This run uses the ASAP7 PDK with modified .lib files. The gates' delay, capacitance and power values were changed, so the results differ from those of the original ASAP7. The other PDK files (.lef, .gds, wire RC) are unchanged.

===== src/rtl/alu_pkg.sv =====
// Shared types and constants for the digit-serial 74181-style ALU.
package alu_pkg;

  localparam int DIGIT_W = 4;

  typedef enum logic [1:0] {
    IDLE = 2'd0,
    RUN  = 2'd1,
    DONE = 2'd2
  } alu_state_t;

  localparam logic [3:0] SEL_ADD    = 4'b1001;
  localparam logic [3:0] SEL_SUB    = 4'b0110;
  localparam logic [3:0] SEL_XOR    = 4'b0110;
  localparam logic [3:0] SEL_PASS_A = 4'b1111;

endpackage


===== src/rtl/alu_digit4.sv =====
// Combinational active-high 74181-equivalent 4-bit slice with carry into bit 3 exposed.
module alu_digit4 (
  input  logic [3:0] a,
  input  logic [3:0] b,
  input  logic [3:0] sel,
  input  logic       mode,
  input  logic       cin,
  output logic [3:0] f,
  output logic       cout,
  output logic       c3
);

  logic [3:0] x;
  logic [3:0] y;
  logic [4:0] sum;

  // Every function is X + Y (+cin) in arithmetic mode and ~(X ^ Y) in logic mode.
  always_comb begin
    x    = a | (b & {4{sel[0]}}) | (~b & {4{sel[1]}});
    y    = (a & ~b & {4{sel[2]}}) | (a & b & {4{sel[3]}});
    sum  = {1'b0, x} + {1'b0, y} + {4'b0000, cin & ~mode};
    f    = mode ? ~(x ^ y) : sum[3:0];
    cout = sum[4] & ~mode;
    c3   = (sum[3] ^ x[3] ^ y[3]) & ~mode;
  end

endmodule


===== src/rtl/alu_serial_n.sv =====
// Digit-serial WIDTH-bit 74181-style ALU with valid/ready handshakes, zero and overflow flags.
// Optional macro ALU_LOGIC_BYPASS_EN computes logic-mode operations in one cycle.
module alu_serial_n
  import alu_pkg::*;
#(
  parameter int WIDTH = 32
) (
  input  logic             clk,
  input  logic             rst,
  input  logic             in_valid,
  output logic             in_ready,
  input  logic [WIDTH-1:0] a,
  input  logic [WIDTH-1:0] b,
  input  logic [3:0]       sel,
  input  logic             mode,
  input  logic             cin,
  output logic             out_valid,
  input  logic             out_ready,
  output logic [WIDTH-1:0] result,
  output logic             cout,
  output logic             zero,
  output logic             ovf
);

  localparam int DIGITS = WIDTH / DIGIT_W;
  localparam int IDX_W  = $clog2(DIGITS);

  alu_state_t       state_reg, state_next;
  logic [WIDTH-1:0] a_reg, b_reg, result_reg;
  logic [3:0]       sel_reg;
  logic             mode_reg, carry_reg, cout_reg, zero_reg, ovf_reg;
  logic [IDX_W-1:0] idx_reg;
  logic             last_digit;
  logic [3:0]       dig_f;
  logic             dig_cout, dig_c3;
  logic [WIDTH-1:0] serial_next;

  assign last_digit  = (idx_reg == IDX_W'(DIGITS - 1));
  assign serial_next = {dig_f, result_reg[WIDTH-1:DIGIT_W]};

  // Operands shift right each digit, so the slice always sees the low digit.
  alu_digit4 u_digit (
    .a    (a_reg[DIGIT_W-1:0]),
    .b    (b_reg[DIGIT_W-1:0]),
    .sel  (sel_reg),
    .mode (mode_reg),
    .cin  (carry_reg),
    .f    (dig_f),
    .cout (dig_cout),
    .c3   (dig_c3)
  );

`ifdef ALU_LOGIC_BYPASS_EN
  logic [WIDTH-1:0]  bp_f;
  logic [DIGITS-1:0] bp_cout, bp_c3;

  generate
    for (genvar gi = 0; gi < DIGITS; gi++) begin : g_bypass
      alu_digit4 u_bp (
        .a    (a_reg[gi*DIGIT_W +: DIGIT_W]),
        .b    (b_reg[gi*DIGIT_W +: DIGIT_W]),
        .sel  (sel_reg),
        .mode (1'b1),
        .cin  (1'b0),
        .f    (bp_f[gi*DIGIT_W +: DIGIT_W]),
        .cout (bp_cout[gi]),
        .c3   (bp_c3[gi])
      );
    end
  endgenerate
`endif

  always_ff @(posedge clk) begin
    if (rst) state_reg <= IDLE;
    else     state_reg <= state_next;
  end

  always_comb begin
    state_next = state_reg;
    in_ready   = 1'b0;
    out_valid  = 1'b0;
    case (state_reg)
      IDLE: begin
        in_ready = 1'b1;
        if (in_valid) state_next = RUN;
      end
      RUN: begin
`ifdef ALU_LOGIC_BYPASS_EN
        if (mode_reg || last_digit) state_next = DONE;
`else
        if (last_digit) state_next = DONE;
`endif
      end
      DONE: begin
        out_valid = 1'b1;
        if (out_ready) state_next = IDLE;
      end
      default: state_next = IDLE;
    endcase
  end

  always_ff @(posedge clk) begin
    if (rst) begin
      a_reg      <= '0;
      b_reg      <= '0;
      sel_reg    <= '0;
      mode_reg   <= 1'b0;
      carry_reg  <= 1'b0;
      idx_reg    <= '0;
      result_reg <= '0;
      cout_reg   <= 1'b0;
      zero_reg   <= 1'b0;
      ovf_reg    <= 1'b0;
    end else begin
      case (state_reg)
        IDLE: begin
          if (in_valid) begin
            a_reg     <= a;
            b_reg     <= b;
            sel_reg   <= sel;
            mode_reg  <= mode;
            carry_reg <= cin & ~mode;
            idx_reg   <= '0;
          end
        end
        RUN: begin
`ifdef ALU_LOGIC_BYPASS_EN
          if (mode_reg) begin
            result_reg <= bp_f;
            zero_reg   <= (bp_f == '0);
            cout_reg   <= |bp_cout;
            ovf_reg    <= |bp_c3;
          end else
`endif
          begin
            result_reg <= serial_next;
            a_reg      <= a_reg >> DIGIT_W;
            b_reg      <= b_reg >> DIGIT_W;
            carry_reg  <= dig_cout;
            idx_reg    <= idx_reg + IDX_W'(1);
            if (last_digit) begin
              cout_reg <= dig_cout;
              ovf_reg  <= dig_c3 ^ dig_cout;
              zero_reg <= (serial_next == '0);
            end
          end
        end
        default: ;
      endcase
    end
  end

  assign result = result_reg;
  assign cout   = cout_reg;
  assign zero   = zero_reg;
  assign ovf    = ovf_reg;

endmodule

===== config.mk =====
export PLATFORM = asap7
export DESIGN_NAME = alu_serial_n
export DESIGN_NICKNAME = d
export VERILOG_FILES = /design/src/rtl/alu_pkg.sv /design/src/rtl/alu_digit4.sv /design/src/rtl/alu_serial_n.sv
export SDC_FILE = /design/constraint.sdc
export NUM_CORES = 1
export LEC_CHECK = 0
export BUFFER_PORTS_ARGS = -buffer_cell BUFx2_ASAP7_75t_R
export CORE_MARGIN = 3
export CORE_UTILIZATION = 51
export CORNER = WC
export CTS_CLUSTER_DIAMETER = 8
export DETAILED_ROUTE_END_ITERATION = 7
export MAX_ROUTING_LAYER = M5
export PLACE_DENSITY = 0.83
export SYNTH_ARGS = -nofsm -noshare
export SYNTH_HDL_FRONTEND = slang
export SYNTH_SLANG_ARGS = --single-unit
export WC_NLDM_LIB_FILES = /design/modified/asap7sc7p5t_AO_RVT_SS_nldm_211120.lib /design/modified/asap7sc7p5t_INVBUF_RVT_SS_nldm_220122.lib /design/modified/asap7sc7p5t_OA_RVT_SS_nldm_211120.lib /design/modified/asap7sc7p5t_SIMPLE_RVT_SS_nldm_211120.lib /design/modified/asap7sc7p5t_SEQ_RVT_SS_nldm_220123.lib

===== constraint.sdc =====
# times in ps, capacitances in fF
create_clock -name clk -period 350 [get_ports clk]
set_input_delay 17.5 -clock clk [delete_from_list [all_inputs] [get_ports clk]]
set_output_delay 17.5 -clock clk [all_outputs]
set_load 5 [all_outputs]

===== asap7_excerpts/config.mk =====
# Some lines of asap7/config.mk
# The design's config.mk overrides what is set with ?=.
export DONT_USE_CELLS          = *x1p*_ASAP7* *xp*_ASAP7*
export DONT_USE_CELLS          += SDF* ICG*
export MIN_ROUTING_LAYER       ?= M2
export MIN_CLK_ROUTING_LAYER   ?= M4
export MAX_ROUTING_LAYER       ?= M7

===== asap7_excerpts/tech.lef =====
# Some lines of asap7/lef/asap7_tech_1x_201209.lef
LAYER M2
  TYPE ROUTING ;
  DIRECTION HORIZONTAL ;
  WIDTH 0.018 ;
  PITCH 0.045 0.036 ;
END M2
LAYER M3
  TYPE ROUTING ;
  DIRECTION VERTICAL ;
  PITCH 0.036 ;
  WIDTH 0.018 ;
END M3
LAYER M4
  TYPE ROUTING ;
  DIRECTION HORIZONTAL ;
  PITCH 0.048 ;
  WIDTH 0.024 ;
END M4
LAYER M5
  TYPE ROUTING ;
  DIRECTION VERTICAL ;
  PITCH 0.048 ;
  WIDTH 0.024 ;
END M5
LAYER M6
  TYPE ROUTING ;
  DIRECTION HORIZONTAL ;
  PITCH 0.064 ;
  WIDTH 0.032 ;
END M6
LAYER M7
  TYPE ROUTING ;
  DIRECTION VERTICAL ;
  PITCH 0.064 ;
  WIDTH 0.032 ;
  TYPE ROUTING ;
  DIRECTION VERTICAL ;
END M7
# Some lines of asap7/lef/asap7sc7p5t_28_R_1x_220121a.lef
SITE asap7sc7p5t
  CLASS CORE ;
  SIZE 0.054 BY 0.270 ;
END asap7sc7p5t

===== asap7_excerpts/setRC.tcl =====
# Some lines of asap7/setRC.tcl
# kohm/um and fF/um, for estimates until the routed wires are extracted.
set_layer_rc -layer M2 -resistance 4.62311E-02 -capacitance 1.84542E-01
set_layer_rc -layer M3 -resistance 3.63251E-02 -capacitance 1.53955E-01
set_layer_rc -layer M4 -resistance 2.03083E-02 -capacitance 1.89434E-01
set_layer_rc -layer M5 -resistance 1.93005E-02 -capacitance 1.71593E-01
set_layer_rc -layer M6 -resistance 1.18619E-02 -capacitance 1.76146E-01
set_layer_rc -layer M7 -resistance 1.25311E-02 -capacitance 1.47030E-01
set_wire_rc -signal -resistance 3.23151E-02 -capacitance 1.73323E-01
set_wire_rc -clock -resistance 5.13971E-02 -capacitance 1.44549E-01

===== asap7_excerpts/modified/cells.lib =====
/* Modified .lib (not the original ASAP7 values) */
/* Excerpt of the modified library that the flow read. Cells: for some kinds of gate, the type with
   the most total area after synthesis (run 1). It also covers part of the worst setup path after
   synthesis (run 1). Delay tables are given for some arcs of that path, cut to the rows and columns
   near its slews and loads. Where several tables fit an arc's edges, the slowest sets its delay;
   tables that set no delay on this path are left out. Further tables are examples, with their first
   few index points only. All files have the units and conditions of the first. Everything else is
   left out. */
/* /design/modified/asap7sc7p5t_AO_RVT_SS_nldm_211120.lib (modified) */
library (asap7sc7p5t_AO_RVT_SS_nldm_211120) {
  delay_model : table_lookup;
  capacitive_load_unit (1,ff);
  leakage_power_unit : "1pW";
  time_unit : "1ps";
  voltage_unit : "1V";
  input_threshold_pct_fall : 50;
  input_threshold_pct_rise : 50;
  nom_voltage : 0.63;
  output_threshold_pct_fall : 50;
  output_threshold_pct_rise : 50;
  slew_lower_threshold_pct_fall : 10;
  slew_lower_threshold_pct_rise : 10;
  slew_upper_threshold_pct_fall : 90;
  slew_upper_threshold_pct_rise : 90;
  lu_table_template (delay_template_7x7_x1) {
    variable_1 : input_net_transition;
    variable_2 : total_output_net_capacitance;
  }
  power_lut_template (power_template_7x7_x1) {
    variable_1 : input_transition_time;
    variable_2 : total_output_net_capacitance;
  }
  cell (AO211x2_ASAP7_75t_R) {
    area : 0.23328;
    pin (Y) {
      direction : output;
      function : "(A1 * A2) + (B) + (C)";
      timing () {
        related_pin : "B";
        timing_sense : positive_unate;
        timing_type : combinational;
        when : "(A1 * !A2 * !C)";
        cell_fall (delay_template_7x7_x1) {
          index_1 ("5, 10, 20");
          index_2 ("1.44, 2.88, 5.76");
          values ( \
            "37.6698, 43.2226, 52.3213", \
            "38.9564, 44.5123, 53.6137", \
            "41.354, 46.9099, 56.0142" \
          );
        }
      }
    }
    pin (A1) {
      direction : input;
      capacitance : 0.77606;
    }
    pin (A2) {
      direction : input;
      capacitance : 0.73046;
    }
    pin (B) {
      direction : input;
      capacitance : 0.706562;
    }
    pin (C) {
      direction : input;
      capacitance : 0.743111;
    }
  }
  cell (AOI211x1_ASAP7_75t_R) {
    area : 0.17496;
    leakage_power () {
      value : 2328.4;
    }
    pin (Y) {
      direction : output;
      function : "(!A1 * !B * !C) + (!A2 * !B * !C)";
      internal_power () {
        related_pin : "C";
        when : "(!A1 * !A2 * !B)";
        rise_power (power_template_7x7_x1) {
          index_1 ("5, 10, 20");
          index_2 ("0.72, 1.44");
          values ( \
            "0.216892, 0.219214", \
            "0.212375, 0.214968", \
            "0.207563, 0.209587" \
          );
        }
      }
    }
    pin (A1) {
      direction : input;
      capacitance : 0.699873;
    }
    pin (A2) {
      direction : input;
      capacitance : 0.775433;
    }
    pin (B) {
      direction : input;
      capacitance : 0.754507;
    }
    pin (C) {
      direction : input;
      capacitance : 0.832056;
    }
  }
}
/* /design/modified/asap7sc7p5t_INVBUF_RVT_SS_nldm_220122.lib (modified) */
library (asap7sc7p5t_INVBUF_RVT_SS_nldm_211120) {
  lu_table_template (delay_template_7x7_x1) {
    variable_1 : input_net_transition;
    variable_2 : total_output_net_capacitance;
  }
  cell (BUFx2_ASAP7_75t_R) {
    area : 0.0729;
    leakage_power () {
      value : 3545.49;
    }
    pin (Y) {
      direction : output;
      function : "A";
      timing () {
        related_pin : "A";
        timing_sense : positive_unate;
        timing_type : combinational;
        cell_rise (delay_template_7x7_x1) {
          index_1 ("5, 10, 20");
          index_2 ("1.44, 2.88");
          values ( \
            "19.7698, 24.0609", \
            "21.3064, 25.6167", \
            "24.2166, 28.488" \
          );
        }
      }
    }
    pin (A) {
      direction : input;
      capacitance : 0.410265;
    }
  }
  cell (INVx1_ASAP7_75t_R) {
    area : 0.04374;
    leakage_power () {
      value : 742.516;
    }
    pin (Y) {
      direction : output;
      function : "!A";
      timing () {
        related_pin : "A";
        timing_sense : negative_unate;
        timing_type : combinational;
        cell_rise (delay_template_7x7_x1) {
          index_1 ("5, 10");
          index_2 ("0.72, 1.44");
          values ( \
            "7.45202, 10.9675", \
            "8.77913, 12.3188" \
          );
        }
      }
    }
    pin (A) {
      direction : input;
      capacitance : 0.694519;
    }
  }
}
/* /design/modified/asap7sc7p5t_OA_RVT_SS_nldm_211120.lib (modified) */
library (asap7sc7p5t_OA_RVT_SS_nldm_211120) {
  lu_table_template (delay_template_7x7_x1) {
    variable_1 : input_net_transition;
    variable_2 : total_output_net_capacitance;
  }
  power_lut_template (power_template_7x7_x1) {
    variable_1 : input_transition_time;
    variable_2 : total_output_net_capacitance;
  }
  cell (OA211x2_ASAP7_75t_R) {
    area : 0.11664;
    leakage_power () {
      value : 1997.8;
    }
    pin (Y) {
      direction : output;
      function : "(A1 * B * C) + (A2 * B * C)";
      timing () {
        related_pin : "A2";
        timing_sense : positive_unate;
        timing_type : combinational;
        cell_fall (delay_template_7x7_x1) {
          index_1 ("20, 40");
          index_2 ("1.44, 2.88");
          values ( \
            "29.8981, 33.3758", \
            "33.2023, 36.6797" \
          );
        }
      }
      internal_power () {
        related_pin : "C";
        when : "(!A1 * A2 * B)";
        rise_power (power_template_7x7_x1) {
          index_1 ("5, 10");
          index_2 ("1.44, 2.88");
          values ( \
            "0.121131, 0.124306", \
            "0.120562, 0.123745" \
          );
        }
      }
    }
    pin (A1) {
      direction : input;
      capacitance : 0.416317;
    }
    pin (A2) {
      direction : input;
      capacitance : 0.442891;
    }
    pin (B) {
      direction : input;
      capacitance : 0.335747;
    }
    pin (C) {
      direction : input;
      capacitance : 0.345144;
    }
  }
}
/* /design/modified/asap7sc7p5t_SIMPLE_RVT_SS_nldm_211120.lib (modified) */
library (asap7sc7p5t_SIMPLE_RVT_SS_nldm_211120) {
  lu_table_template (delay_template_7x7_x1) {
    variable_1 : input_net_transition;
    variable_2 : total_output_net_capacitance;
  }
  cell (AND2x2_ASAP7_75t_R) {
    area : 0.08748;
    leakage_power () {
      value : 2777.91;
    }
    pin (Y) {
      direction : output;
      function : "(A * B)";
    }
    pin (A) {
      direction : input;
      capacitance : 0.411696;
    }
    pin (B) {
      direction : input;
      capacitance : 0.451157;
    }
  }
  cell (AND2x4_ASAP7_75t_R) {
    area : 0.1458;
    pin (Y) {
      direction : output;
      function : "(A * B)";
      timing () {
        related_pin : "A";
        timing_sense : positive_unate;
        timing_type : combinational;
        cell_fall (delay_template_7x7_x1) {
          index_1 ("40, 80, 160");
          index_2 ("2.88, 5.76, 11.52");
          values ( \
            "43.636, 48.5368, 56.9288", \
            "56.1097, 61.281, 69.9245", \
            "72.832, 78.5349, 87.6464" \
          );
        }
      }
    }
    pin (A) {
      direction : input;
      capacitance : 0.876588;
    }
    pin (B) {
      direction : input;
      capacitance : 0.841683;
    }
  }
  cell (NAND2x1_ASAP7_75t_R) {
    area : 0.08748;
    leakage_power () {
      value : 1611.44;
    }
    pin (Y) {
      direction : output;
      function : "(!A) + (!B)";
      timing () {
        related_pin : "A";
        timing_sense : negative_unate;
        timing_type : combinational;
        cell_rise (delay_template_7x7_x1) {
          index_1 ("5, 10");
          index_2 ("0.72, 1.44, 2.88");
          values ( \
            "12.8318, 16.9005, 24.8667", \
            "14.2412, 18.345, 26.3441" \
          );
        }
      }
    }
    pin (A) {
      direction : input;
      capacitance : 0.961895;
    }
    pin (B) {
      direction : input;
      capacitance : 0.961422;
    }
  }
  cell (NOR2x1_ASAP7_75t_R) {
    area : 0.08748;
    leakage_power () {
      value : 2191.1;
    }
    pin (Y) {
      direction : output;
      function : "(!A * !B)";
      timing () {
        related_pin : "A";
        timing_sense : negative_unate;
        timing_type : combinational;
        cell_rise (delay_template_7x7_x1) {
          index_1 ("5, 10");
          index_2 ("0.72, 1.44");
          values ( \
            "14.5025, 19.3386", \
            "16.1999, 21.0719" \
          );
        }
      }
    }
    pin (A) {
      direction : input;
      capacitance : 0.968411;
    }
    pin (B) {
      direction : input;
      capacitance : 0.984324;
    }
  }
  cell (OR3x1_ASAP7_75t_R) {
    area : 0.08748;
    leakage_power () {
      value : 2018.92;
    }
    pin (Y) {
      direction : output;
      function : "(A) + (B) + (C)";
      timing () {
        related_pin : "A";
        timing_sense : positive_unate;
        timing_type : combinational;
        cell_rise (delay_template_7x7_x1) {
          index_1 ("5, 10");
          index_2 ("0.72, 1.44");
          values ( \
            "19.2508, 24.1277", \
            "20.996, 25.8969" \
          );
        }
      }
    }
    pin (A) {
      direction : input;
      capacitance : 0.46131;
    }
    pin (B) {
      direction : input;
      capacitance : 0.429159;
    }
    pin (C) {
      direction : input;
      capacitance : 0.429596;
    }
  }
  cell (XNOR2x1_ASAP7_75t_R) {
    area : 0.17496;
    leakage_power () {
      value : 5018.68;
    }
    pin (Y) {
      direction : output;
      function : "(A * B) + (!A * !B)";
      timing () {
        related_pin : "B";
        timing_sense : negative_unate;
        timing_type : combinational;
        when : "!A";
        cell_rise (delay_template_7x7_x1) {
          index_1 ("5, 10, 20");
          index_2 ("1.44, 2.88");
          values ( \
            "17.1211, 25.2525", \
            "18.294, 26.4744", \
            "20.5372, 28.715" \
          );
        }
      }
    }
    pin (A) {
      direction : input;
      capacitance : 1.3931;
    }
    pin (B) {
      direction : input;
      capacitance : 1.40192;
    }
  }
}
/* /design/modified/asap7sc7p5t_SEQ_RVT_SS_nldm_220123.lib (modified) */
library (asap7sc7p5t_SEQ_RVT_SS_nldm_220123) {
  lu_table_template (delay_template_7x7) {
    variable_1 : input_net_transition;
    variable_2 : total_output_net_capacitance;
  }
  power_lut_template (passive_power_template_7x1) {
    variable_1 : input_transition_time;
  }
  cell (DFFHQNx1_ASAP7_75t_R) {
    area : 0.2916;
    leakage_power () {
      value : 5981.66;
    }
    pin (QN) {
      direction : output;
      function : "IQN";
      timing () {
        related_pin : "CLK";
        timing_sense : non_unate;
        timing_type : rising_edge;
        cell_fall (delay_template_7x7) {
          index_1 ("5, 10, 20");
          index_2 ("1.44, 2.88, 5.76, 11.52");
          values ( \
            "53.3035, 62.3273, 75.4646, 96.9919", \
            "54.5515, 63.5843, 76.7252, 98.2491", \
            "57.0484, 66.0747, 79.221, 100.707" \
          );
        }
      }
    }
    pin (CLK) {
      direction : input;
      capacitance : 0.428772;
      internal_power () {
        when : "(!D * !QN)";
        fall_power (passive_power_template_7x1) {
          index_1 ("5, 10, 20");
          values ( \
            "0.428737, 0.426739, 0.422847" \
          );
        }
      }
    }
    pin (D) {
      direction : input;
      capacitance : 0.503737;
    }
    ff (IQN,IQNN) {
      clocked_on : "CLK";
      next_state : "!D";
    }
  }
}

(results with the modified .lib)
# --- Word level (Yosys, flattened, before mapping) ---
# Cells that the tools add are included.
classes:
  add_sub_neg: 3
  n_eq_ne: 6
  muxes: 15
  bitwise: 21
  reduce_logical: 7
ops:
  columns: ["cell", "n"]
  rows:
  - ["$pmux 32 s2", 2]
  - ["$mux 32", 2]
  - ["$logic_not 32->1", 1]
  - ["$and 4x4->4", 6]
  - ["$or 4x4->4", 3]
  - ["$not 4->4", 2]
  - ["$mux 2", 3]
  - ["$ne 2x2->1 const B", 3]
  - ["$pmux 2 s3", 1]
  - ["$pmux 3 s2", 1]
  - ["$reduce_and 2->1", 3]
  - ["$add 4x4->5", 1]
  - ["$add 5x1->5", 1]
  - ["$and 1x1->1", 4]
  - ["$mux 4", 1]
  - ["$xor 4x4->4", 1]
  - ["$add 3x1->3 const B", 1]
  - ["$eq 3x3->1 const B", 1]
  - ["$mux 1", 3]
  - ["$mux 3", 1]
  - ["$reduce_and 3->1", 1]
  - ["$xor 1x1->1", 3]
  - ["$eq 2x1->1 const B", 1]
  - ["$eq 2x2->1 const B", 1]
  - ["other kinds (4)", 5]
word_totals:
  register_bits: 110
  inputBits: 74
  output_inout_bits: 37
  elab_cells: 63

# --- Depth between registers and ports, before layout ---
# Gate-level depths: netlist (run 1).
depth:
  word_depth: 10
  depth_mapped: 8
  depth_no_buf: 7

# --- Cells and area by module ---
# A second synthesis (run 1) with hierarchy kept.
unflattened:
  cells_unflattened: 637
  hier_area_um2: 84.651
modules_own_cells:
  columns: ["module", "instances", "cells_per_inst", "area_each_um2", "seq_area_each_um2"]
  rows:
  - ["alu_serial_n", 1, 575, 78.776, 32.076]
  - ["alu_digit4", 1, 62, 5.876, 0.000]

# --- Least setup slack after synthesis (run 1) ---
# Ideal clock, no wire load.
synth_path:
  kind: "reg2reg"
  from: "register sel_reg[2]"
  to: "register zero_reg, in the netlist zero"
  setup_time_ps: 19.5
  t_arrival_ps: 331.5
  t_required_ps: 330.5
  slack_ps: -1.0
  stages_incl_launch_ff: 8
  n_path_buf: 0
  period_less_slack_ps: 351.0
  path_cell_list: "DFFHQNx1 AND2x4 AO211x2 AO22x2 OA211x2 XNOR2x1 AND5x2 AO21x2"
synth_via:
  elab_chain_len: 6
  word_cells_on_any_way: 8
  classes_between: "add/sub (2); mux (1); bitwise (4); reduce/logical (1)"
synth_lines:
  columns: ["item", "line_no", "source"]
  rows:
  - ["start: declaration", "alu_serial_n.sv:30", "logic [3:0] sel_reg;"]
  - ["start signal: assignment", "alu_serial_n.sv:120", "sel_reg <= sel;"]
  - ["$and 4x4->4 *", "alu_digit4.sv:20", "y = (a & ~b & {4{sel[2]}}) | (a & b & {4{sel[3]}});"]
  - ["$or 4x4->4 *", "alu_digit4.sv:20", null]
  - ["$add 4x4->5 or $xor 4x4->4 (tied branches)", "alu_digit4.sv:21, alu_digit4.sv:22", null]
  - ["$add 5x1->5 or $not 4->4 (tied branches)", "alu_digit4.sv:21, alu_digit4.sv:22", null]
  - ["$mux 4 *", "alu_digit4.sv:22", "f = mode ? ~(x ^ y) : sum[3:0];"]
  - ["$logic_not 32->1 *", "alu_serial_n.sv:144", "zero_reg <= (serial_next == '0);"]
  - ["end signal: assignment", "alu_serial_n.sv:144", null]
  - ["end: declaration", "alu_serial_n.sv:31", "logic mode_reg, carry_reg, cout_reg, zero_reg, ovf_reg;"]
# Every way passes the cells marked *; elsewhere a longest branch is shown, timed or not.
# A chain may end at the register's enable or synchronous reset.

# --- Final worst setup path (run 1) ---
layout_path:
  from: "register b_reg[0]"
  to: "register zero_reg, in the netlist zero"
layout_via:
  elab_chain_len: 8
  word_cells_on_any_way: 16
  classes_between: "add/sub (2); mux (1); bitwise (12); reduce/logical (1)"
layout_lines:
  columns: ["item", "line_no", "source"]
  rows:
  - ["start: declaration", "alu_serial_n.sv:29", "logic [WIDTH-1:0] a_reg, b_reg, result_reg;"]
  - ["start signal: assignment", "alu_serial_n.sv:138", "b_reg <= b_reg >> DIGIT_W;"]
  - ["$not 4->4", "alu_digit4.sv:19, alu_digit4.sv:20", null]
  - ["$and 4x4->4 (2 in series)", "alu_digit4.sv:20", null]
  - ["$or 4x4->4", "alu_digit4.sv:20", null]
  - ["$add 4x4->5 or $xor 4x4->4 (tied branches)", "alu_digit4.sv:21, alu_digit4.sv:22", null]
  - ["$add 5x1->5 or $not 4->4 (tied branches)", "alu_digit4.sv:21, alu_digit4.sv:22", null]
  - ["$mux 4 *", "alu_digit4.sv:22", null]
  - ["$logic_not 32->1 *", "alu_serial_n.sv:144", null]
# Marks and branches as above.

# --- Cells and area after synthesis (run 1), for the excerpt's cell types ---
synth_cells_by_type:
  columns: ["cell", "n", "area_um2"]
  rows:
  - ["DFFHQNx1", 110, 32.076]
  - ["OA211x2", 99, 11.547]
  - ["AOI211x1", 57, 9.973]
  - ["BUFx2", 91, 6.634]
  - ["NAND2x1", 74, 6.474]
  - ["INVx1", 57, 2.493]
  - ["AND2x2", 20, 1.750]
  - ["OR3x1", 6, 0.525]
  - ["AO211x2", 2, 0.467]
  - ["NOR2x1", 4, 0.350]
  - ["XNOR2x1", 2, 0.350]
  - ["AND2x4", 1, 0.146]
  - ["types not in the excerpt (14)", 77, 7.917]
  - ["all cells", 600, 80.700]

# --- Cell delays on the worst setup path before layout (run 1) ---
# Ideal clock, no wire load.
synth_launch:
  kind: "reg2reg"
  launch_clk_at_ps: 0.0
synth_path_arcs:
  columns: ["cell", "arc", "edge_in_out", "input_transition_ps", "fanout", "output_load_fF", "cell_delay_ps"]
  rows:
  - ["DFFHQNx1", "CLK -> QN", "rise -> fall", 0.0, 5, 4.05, 66.4]
  - ["AND2x4", "A -> Y", "fall -> fall", 45.4, 1, 0.71, 41.6]
  - ["AO211x2", "B -> Y", "fall -> fall", 11.2, 3, 1.80, 40.6]
  - ["AO22x2", "B1 -> Y", "fall -> fall", 19.8, 3, 1.66, 46.3]
  - ["OA211x2", "A2 -> Y", "fall -> fall", 20.5, 1, 1.40, 29.9]
  - ["XNOR2x1", "B -> Y", "fall -> rise", 13.9, 2, 1.82, 21.3]
  - ["AND5x2", "A -> Y", "rise -> rise", 36.1, 1, 0.49, 53.3]
  - ["AO21x2", "A2 -> Y", "rise -> rise", 20.6, 1, 0.50, 32.1]
synth_capture:
  t_arrival_ps: 331.5
  t_required_ps: 330.5
  slack_ps: -1.0

(results with the modified .lib)
==> summary.txt, run 1 <==
Logic synthesis
  – Most numerous cell in the Yosys netlist: DFFHQNx1
  – Simple-Gate Fraction of Synth Area: 13.33%
  – Main flop type after synthesis: DFFHQNx1
  – Flops & latches, synth: 110
  – Syn Inst Count: 600
  – Post-synth cell types: 26
  – Synth area leader: DFFHQNx1
  – Ys async rst share: 0%
  – Post-synthesis cell area: 80.70 um^2
  – Largest family of logic cells by synthesized area: compound AO/OA/AOI/OAI gates
  – XOR/XNOR Fraction of Synth Area: 0.8311%
  – Syn_nets: 674
  – Adder-cell share of the synthesized area: 0%
  – Top cells by area, synth: DFFHQNx1, OA211x2, AOI211x1
  – Top cell type's share of synthesized area: 39.75%
  – Warnings, synthesis: 1
  – Post-synthesis compound-gate area fraction: 34.78%
  – Post-synth top cells: DFFHQNx1, OA211x2, BUFx2
  – Synthesized area per cell: 0.1345 um^2
  – Post-synthesis sequential area ratio: 39.75%

Status
  – Status: complete, but fails checks
  – Failing checks: negative setup slack

Clock network
  – # H-tree levels: 3
  – TritonCTS clock tree: done
  – Root cell of the clock tree: BUFx4
  – CTS Buffer Depth: 2
  – TritonCTS Buffers: 9
  – Clock Latency Late Sink: 77 ps
  – Worst-path clk slew: 41 ps
  – Clk sinks: 110

Finish
  – Layout net count: 809
  – Synth-to-layout area growth: 17.49%
  – Multi-input combinational cell area: 39.51 um^2
  – Fill cells: 693
  – FF/Latch Area: 32.08 um^2
  – Final non-filler cell area: 94.81 um^2
  – N_diodes: 0
  – Layout cell share with drive strength beyond 1: 49.19%

Die
  – Boundary Pins: 111
  – Row cnt: 45
  – Initial Utilization: 53.02%
  – Full die area: 345.2 um^2
  – Die extent in y: 18.58 um
  – Core Area: 152.2 um^2
  – Die X: 18.58 um

Worst setup path
  – Worst Path Required: 412 ps
  – CP cell instances: AND2x2 -> AO21x1 -> BUFx3 -> NAND2x1 -> NAND2x1 -> XNOR2x2 -> AND5x2 -> AO21x2
  – Crit path DAT: 413 ps
  – Critical Path Source Type: register
  – Slowest-stage cell, CP: DFFHQNx1
  – Top fanout value on the critical path: 4
  – Crit path top cell by count: NAND2x1
  – Slowest stage delay, CP: 68 ps
  – Endpoint type of the worst setup path: register
  – Setup CP Type: reg2reg

Drt
  – Post-Route WL: 1.838 mm
  – M3 wire len: 885 um
  – Via count: 5937
  – Final ANT Viol Nets: 0
  – Drt drc: 0
  – DRT M2 WL: 627 um
  – Top routing layer used: M5
  – Vias per cell: 7.153
  – Drt pass-1 iters: 4
  – M4 routed WL: 244 um
  – Wirelength per Cell: 2.214 um
  – Iteration-0 DRC Markers: 197

STA
  – Worst setup margin: -0.7132 ps
  – Relative slew slack: 52.95%
  – Hold Vio Cnt, Final: 0
  – Period minus WS final: 350.7 ps
  – Setup-failing EPs final: 1
  – Fmax: 2851 MHz
  – Setup TNS: -0.7132 ps
  – Clock Skews: 6.080 ps
  – RSZ-0062 raised after global routing: true
  – Max-slew violations: 0
  – Min Hold Slack: 4.188 ps
  – Slew @ Worst Pin: 150.6 ps
  – Final worst path period share: 100.2%

Pwr
  – Pwr per Cell Area: 6600 mW/mm^2
  – VDD IR max: 2786 uV
  – Static Leak: 1649 nW

Global routing
  – First-pass GRT wire length: 2.871 mm
  – GRT Overall Usage: 8.197%
  – Number of global-route vias before repair: 5677
  – Largest net degree at the start of global routing: 60
  – Grt ovf: 0

Min path
  – Worst min-delay path class: in2reg

Place
  – DP Wirelength: 1.349 mm
  – DP Area: 87.32 um^2
  – Number of port buffers: 110
  – Routability Congestion: 0.5850
  – Dpl ws: -3.405 ps

Job
  – Max-cap violations: 0
==> stage by stage <==
stage	total power, mW	std cells	utilization (%)
6_report	0.6258	830	62.29
5_1_grt	0.6451	830	62.29
4_1_cts	0.6260	825	62.01
3_5_place_dp	0.4866	734	57.37
3_3_place_gp	0.4836	734	57.37
2_1_floorplan	0.4591	600	-
==> cell families (layout without fill, tap and decap cells) <==
kind of cell / Yosys count / after routing
AO/OA/AOI/OAI: 220 / 220
flip-flops: 110 / 110
XOR/XNOR: 4 / 4
buffers and inverters: 148 / 288
AND/OR/NAND/NOR: 118 / 118
==> cell usage in the layout (no fill, tap or decap) <==
master	synthesis	final
BUFx2	91	183
DFFHQNx1	110	110
OA211x2	99	99
NAND2x1	74	74
INVx1	57	57
AOI211x1	57	57
AO21x1	39	38
BUFx3	0	25
AND2x2	20	20
AO32x1	11	11
BUFx4	0	9
BUFx6f	0	8
OR3x1	6	6
AND4x1	6	6
OA21x2	4	4
NOR2x1	4	4
AOI21x1	3	3
AND5x1	3	3
OAI21x1	2	2
AO21x2	1	2
AO211x2	2	2
XNOR2x1	2	2
XNOR2x2	2	2
AND3x1	2	2
INVx4	0	2
INVx2	0	2
INVx5	0	2
AND2x4	1	1
AO22x2	1	1
AO221x1	1	1
OR2x2	1	1
AND5x2	1	1
==> layout make-up <==
type                    instances  share of cell area [%]
multi-input cells             342                   41.67
inverters                      57                   2.630
repair buffers                215                   17.45
clock inverters                 6                  0.5228
flip-flops and latches        110                   33.83
clock buffers                  10                   1.123
well taps                      90                   2.768
==> timing repair <==
item	in CTS	in global routing
setup buffers	3	3
hold buffers	72	2
endpoints found under the hold margin	65	2
gates resized for setup	0	1
pin swaps	5	1
endpoints found under the setup margin	1	1
==> layer usage <==
metal  track usage [%]  vias to the layer above
M3               12.45                      346
M6                   -                        0
M1                   -                     2356
M4               3.947                       68
M5               1.922                        0
M2               12.43                     3167
M7                   -                        -
==> path summary, 6_finish.rpt <==
path | start | end | slack [ps] | cells past startpoint
worst min register to register | a_reg[12] | a_reg[12] | 63 | 1
worst max register to register | b_reg[0] | zero | -0.7 | 8
worst min-delay path | b[31] | b_reg[31] | 4 | 3
worst max-delay path | b_reg[0] | zero | -0.7 | 8
==> worst max-delay path, delay by kind of cell (launching register included) <==
| kind | cells | cell delay, ps |
|---|---|---|
| simple gates | 4 | 128 |
| compound gates | 2 | 73 |
| flops | 1 | 68 |
| xor+xnor | 1 | 41 |
| buf+inv | 1 | 26 |
==> report_power, final <==
| part | internal (mW) | leakage [nW] | switching (mW) |
|---|---|---|---|
| clock network | 0.0409 | 41.4 | 0.0973 |
| logic | 0.0857 | 1030 | 0.0822 |
| registers | 0.304 | 581 | 0.0142 |
Power figures use the tool's default switching activity.
==> run 2: changes to the inputs <==
--- a/config.mk
+++ b/config.mk
@@ -6,13 +6,15 @@
 export NUM_CORES = 1
 export LEC_CHECK = 0
 export BUFFER_PORTS_ARGS = -buffer_cell BUFx2_ASAP7_75t_R
+export CELL_PAD_IN_SITES_DETAIL_PLACEMENT = 1
+export CELL_PAD_IN_SITES_GLOBAL_PLACEMENT = 1
 export CORE_MARGIN = 3
-export CORE_UTILIZATION = 51
+export CORE_UTILIZATION = 41
 export CORNER = WC
 export CTS_CLUSTER_DIAMETER = 8
 export DETAILED_ROUTE_END_ITERATION = 7
 export MAX_ROUTING_LAYER = M5
-export PLACE_DENSITY = 0.83
+export PLACE_DENSITY = 0.84
 export SYNTH_ARGS = -nofsm -noshare
 export SYNTH_HDL_FRONTEND = slang
 export SYNTH_SLANG_ARGS = --single-unit
(results with the modified .lib)
==> run 2 against run 1 <==
Via count fell by 0.52%. Sequential cell count did not move. Critical path depth fell by 1. Worst hold slack improved by 0.46 ps. Highest routed layer unchanged. Final cell count rose by 1.2%. The flow still finishes with violations (negative setup slack). Non-clock buffer count fell by 2. Sequential share of layout area fell by 0.19 points. Largest cell class unchanged. Die area rose by 16%. Combinational power barely moved.
==> summary.txt, run 2 (synthesized netlist as in run 1, its figures left out) <==
Die
  – Initial Utilization: 41.90%
  – Row cnt: 51
  – Die extent in y: 20.03 um
  – Die X: 20.03 um
  – Core Area: 192.6 um^2
  – Boundary Pins: 111
  – Full die area: 401.2 um^2

STA
  – Final worst path period share: 100.5%
  – Min Hold Slack: 4.648 ps
  – Setup-failing EPs final: 1
  – Relative slew slack: 53.94%
  – Slew @ Worst Pin: 147.4 ps
  – Hold Vio Cnt, Final: 0
  – Worst setup margin: -1.655 ps
  – Period minus WS final: 351.7 ps
  – Max-slew violations: 0
  – Clock Skews: 5.914 ps
  – Setup TNS: -1.655 ps
  – RSZ-0062 raised after global routing: true
  – Fmax: 2844 MHz

Finish
  – Layout net count: 807
  – Commonest non-fill, non-tap cell in the layout: BUFx2
  – Non-filler instance count after layout: 840
  – Final Core Density: 49.51%
  – Layout cell share with drive strength beyond 1: 48.92%
  – Fill cells: 1266
  – N_diodes: 0
  – Final non-filler cell area: 95.35 um^2
  – Synth-to-layout area growth: 18.16%
  – Commonest cells after routing, fill and taps aside: BUFx2, DFFHQNx1, OA211x2, NAND2x1

Status
  – Failing checks: negative setup slack
  – Status: complete, but fails checks

Pwr
  – Sw power: 0.1971 mW
  – Clock power share: 25.4%
  – Sequential group share of total power: 48.8%
  – Pwr Total: 0.6537 mW
  – Static Leak: 1660 nW
  – VDD IR max: 1891 uV
  – Gate power share: 25.8%
  – Switching share of total power: 30.15%
  – Pwr per Cell Area: 6856 mW/mm^2
  – Int Power: 0.4550 mW

Worst setup path
  – Endpoint type of the worst setup path: register
  – Setup CP Type: reg2reg
  – Cell count of the worst reg-to-reg path: 7
  – Reg2reg start: sel_reg[1]
  – Critical path endpoint: zero
  – R2r setup slk: -2 ps
  – CP startpoint: sel_reg[1]
  – Top fanout value on the critical path: 5
  – Critical Path Source Type: register
  – Crit path DAT: 415 ps
  – Worst Path Required: 413 ps
  – RR Endpoint: zero

Clock network
  – Worst-path clk slew: 40 ps
  – TritonCTS clock tree: done
  – CTS Buffer Depth: 2
  – Post_cts resized: 0
  – Clk sinks: 110
  – Root cell of the clock tree: BUFx4
  – # H-tree levels: 3
  – Clock Latency Late Sink: 78 ps
  – TritonCTS Buffers: 9

Drt
  – Drt drc: 0
  – Drt pass-1 iters: 3
  – DRT M2 WL: 768 um
  – Final ANT Viol Nets: 0
  – Iteration-0 DRC Markers: 211
  – Post-Route WL: 2.075 mm
  – Vias per cell: 7.031
  – Wirelength per Cell: 2.470 um
  – M4 routed WL: 203 um
  – M3 wire len: 1.007 mm
  – Via count: 5906
  – Top routing layer used: M5

Place
  – DP Area: 87.47 um^2
  – Routability Congestion: 0.5367
  – Dpl ws: -3.108 ps
  – DP Wirelength: 1.456 mm
  – Number of port buffers: 110
  – Placed insts: 745

Global routing
  – Number of global-route vias before repair: 5753
  – First-pass GRT wire length: 3.173 mm
  – Largest net degree at the start of global routing: 74
  – GRT Overall Usage: 7.895%
  – Grt ovf: 0

Min path
  – Worst min-delay path class: in2reg

Job
  – Max-cap violations: 0
## run 2: cell type report
type	instances	area [um^2]	share of cell area, %
inverter	57	2.493	2.615
clock inverter	3	0.2916	0.3058
clock buffer	13	1.808	1.896
sequential	110	32.08	33.64
timing repair buffer	213	16.21	17.00
tap	102	2.974	3.119
multi-input combinational	342	39.50	41.42
## run 2: repair_timing
| item | CTS | global route |
|---|---|---|
| pin swaps | 4 | 0 |
| hold buffers | 72 | 5 |
| endpoints found under the hold margin | 64 | 5 |
| endpoints found under the setup margin | 1 | 1 |
| setup buffers | 2 | 0 |
| gates cloned | 0 | 0 |
## run 2: layer usage
metal | GRT usage, % | vias up
M1 | - | 2354
M2 | 12.42 | 3217
M3 | 12.02 | 273
M4 | 3.102 | 62
M5 | 2.009 | 0
M6 | - | 0
M7 | - | -
## run 2: worst min path at each step
stage / from / to / slack, ps / cells after the start
after floorplan: out_ready / state_reg[1] / 40 / 2
after global placement: rst / state_reg[1] / 46 / 2
after detailed placement: rst / state_reg[1] / 46 / 2
after CTS: a[28] / a_reg[28] / 0.9 / 3
after global routing: a[27] / a_reg[27] / 0.6 / 5
final: b[15] / b_reg[15] / 5 / 5
## run 2: power by group through the flow
stage	registers, mW	clock network (mW)	logic, mW
final	0.319	0.166	0.169
after global routing	0.321	0.175	0.178
after CTS	0.319	0.168	0.168
after detailed placement	0.330	0	0.158
after global placement	0.329	0	0.156
after floorplan	0.328	0	0.131
## run 2: critical path, cell delays in order, from the launching register on
cell      delay, ps
DFFHQNx1         70
AND2x2           40
AO21x1           43
AO22x2           50
OA211x2          30
XNOR2x1          20
AND5x2           53
AO21x2           32
==> run 3: changes to the inputs <==
==> constraint.sdc (replaced) <==
# times in ps, capacitances in fF
create_clock -name clk -period 350 [get_ports clk]
set_input_delay 17.5 -clock clk [delete_from_list [all_inputs] [get_ports clk]]
set_output_delay 17.5 -clock clk [all_outputs]
set_load 10 [all_outputs]
(results with the modified .lib)
==> run 3 against run 2 <==
The flow still finishes with violations (negative setup slack). Maximum frequency about the same. Non-clock buffer count did not move. Die area did not move. Worst hold slack better by 0.21 ps. Core utilization is essentially flat.
==> summary.txt, run 3 (synthesized netlist as in run 1, its figures left out) <==
STA
  – Period minus WS final: 351.5 ps
  – Hold Vio Cnt, Final: 0
  – Slew @ Worst Pin: 147.9 ps
  – Max-slew violations: 0
  – Worst setup margin: -1.526 ps
  – RSZ-0062 raised after global routing: true
  – Clock Skews: 5.718 ps
  – Fmax: 2845 MHz
  – Setup-failing EPs final: 1
  – Final worst path period share: 100.4%
  – Min Hold Slack: 4.853 ps
  – Relative slew slack: 53.77%

Worst setup path
  – Top fanout value on the critical path: 5
  – Worst Path Required: 413 ps
  – Endpoint type of the worst setup path: register
  – Critical Path Source Type: register
  – Crit path DAT: 415 ps
  – Setup CP Type: reg2reg

Die
  – Row cnt: 51
  – Die extent in y: 20.03 um
  – Initial Utilization: 41.90%
  – Full die area: 401.2 um^2
  – Boundary Pins: 111
  – Die X: 20.03 um
  – Core Area: 192.6 um^2

Status
  – Status: complete, but fails checks
  – Failing checks: negative setup slack

Global routing
  – Number of global-route vias before repair: 5753
  – First-pass GRT wire length: 3.173 mm
  – GRT Overall Usage: 7.895%
  – Grt ovf: 0
  – Largest net degree at the start of global routing: 74

Place
  – Dpl ws: -3.108 ps
  – DP Wirelength: 1.456 mm
  – Number of port buffers: 110
  – Routability Congestion: 0.5367

Drt
  – Via count: 5942
  – Wirelength per Cell: 2.463 um
  – Post-Route WL: 2.069 mm
  – Drt drc: 0
  – Drt pass-1 iters: 3
  – Iteration-0 DRC Markers: 226
  – Vias per cell: 7.074
  – Final ANT Viol Nets: 0

Pwr
  – VDD IR max: 1918 uV
  – Static Leak: 1661 nW
  – Pwr per Cell Area: 7005 mW/mm^2

Job
  – Max-cap violations: 0

Clock network
  – # H-tree levels: 3
  – TritonCTS Buffers: 9
  – Clk sinks: 110
  – TritonCTS clock tree: done
  – CTS Buffer Depth: 2
  – Root cell of the clock tree: BUFx4
  – Clock Latency Late Sink: 78 ps
  – Worst-path clk slew: 40 ps

Finish
  – Final Core Density: 49.52%
  – Layout cell share with drive strength beyond 1: 48.92%
  – Commonest cells after routing, fill and taps aside: BUFx2, DFFHQNx1, OA211x2, NAND2x1
  – Layout net count: 807
  – Synth-to-layout area growth: 18.18%
  – Commonest non-fill, non-tap cell in the layout: BUFx2
  – N_diodes: 0

Min path
  – Worst min-delay path class: in2reg
run 3: changes by cell type in the layout (fill, tap and decap cells not counted):
| cell | delta |
|---|---|
| BUFx3 | +1 |
| BUFx2 | -1 |
run 3: through the flow:
stage	setup TNS (ps)	instances	total power [mW]	instance area [um^2]
6_report	-1.526	840	0.6681	95.37
2_1_floorplan	0	600	0.4731	80.70
4_1_cts	-3.013	835	0.6692	94.99
5_1_grt	-12.10	840	0.6881	95.37
3_3_place_gp	0	745	0.4991	87.47
3_5_place_dp	-3.108	745	0.5021	87.47
run 3: area by class of cell:
cell class / instances / area (um^2)
fillers: 1271 / 97.22
clock inverters: 3 / 0.2916
multi-input cells: 342 / 39.50
repair buffers: 213 / 16.23
inverters: 57 / 2.493
clock buffers: 13 / 1.808
well taps: 102 / 2.974
flip-flops and latches: 110 / 32.08
run 3: critical path, cell delays in order (launching register included):
cell      delay, ps
DFFHQNx1         69
AND2x2           40
AO21x1           43
AO22x2           50
OA211x2          30
XNOR2x1          20
AND5x2           53
AO21x2           32
run 3: final timing paths:
| path | start | to | slack [ps] | depth (start not counted) |
|---|---|---|---|---|
| max | sel_reg[1] | zero | -2 | 7 |
| min | a[11] | a_reg[11] | 5 | 5 |
| max reg2reg | sel_reg[1] | zero | -2 | 7 |
| min reg2reg | b_reg[19] | b_reg[19] | 63 | 1 |
run 3: what timing repair did:
item,CTS,global route
hold buffers,72,5
endpoints found under the setup margin,1,2
pin swaps,4,0
resized for setup,0,1
setup buffers,2,0
hold endpoints to repair,64,5
gates cloned,0,0
run 3: metal layers:
| layer | wire, um | vias up | global-route usage, % |
|---|---|---|---|
| M1 | - | 2354 | - |
| M2 | 770 | 3252 | 12.42 |
| M3 | 1003 | 272 | 12.02 |
| M4 | 199 | 64 | 3.102 |
| M5 | 96 | 0 | 2.009 |
| M6 | 0 | 0 | - |
| M7 | 0 | - | - |
run 3: where the power goes:
| part | switching [mW] | internal, mW |
|---|---|---|
| sequential | 0.0147 | 0.304 |
| clock | 0.100 | 0.0660 |
| combinational | 0.0963 | 0.0852 |
| total | 0.211 | 0.455 |
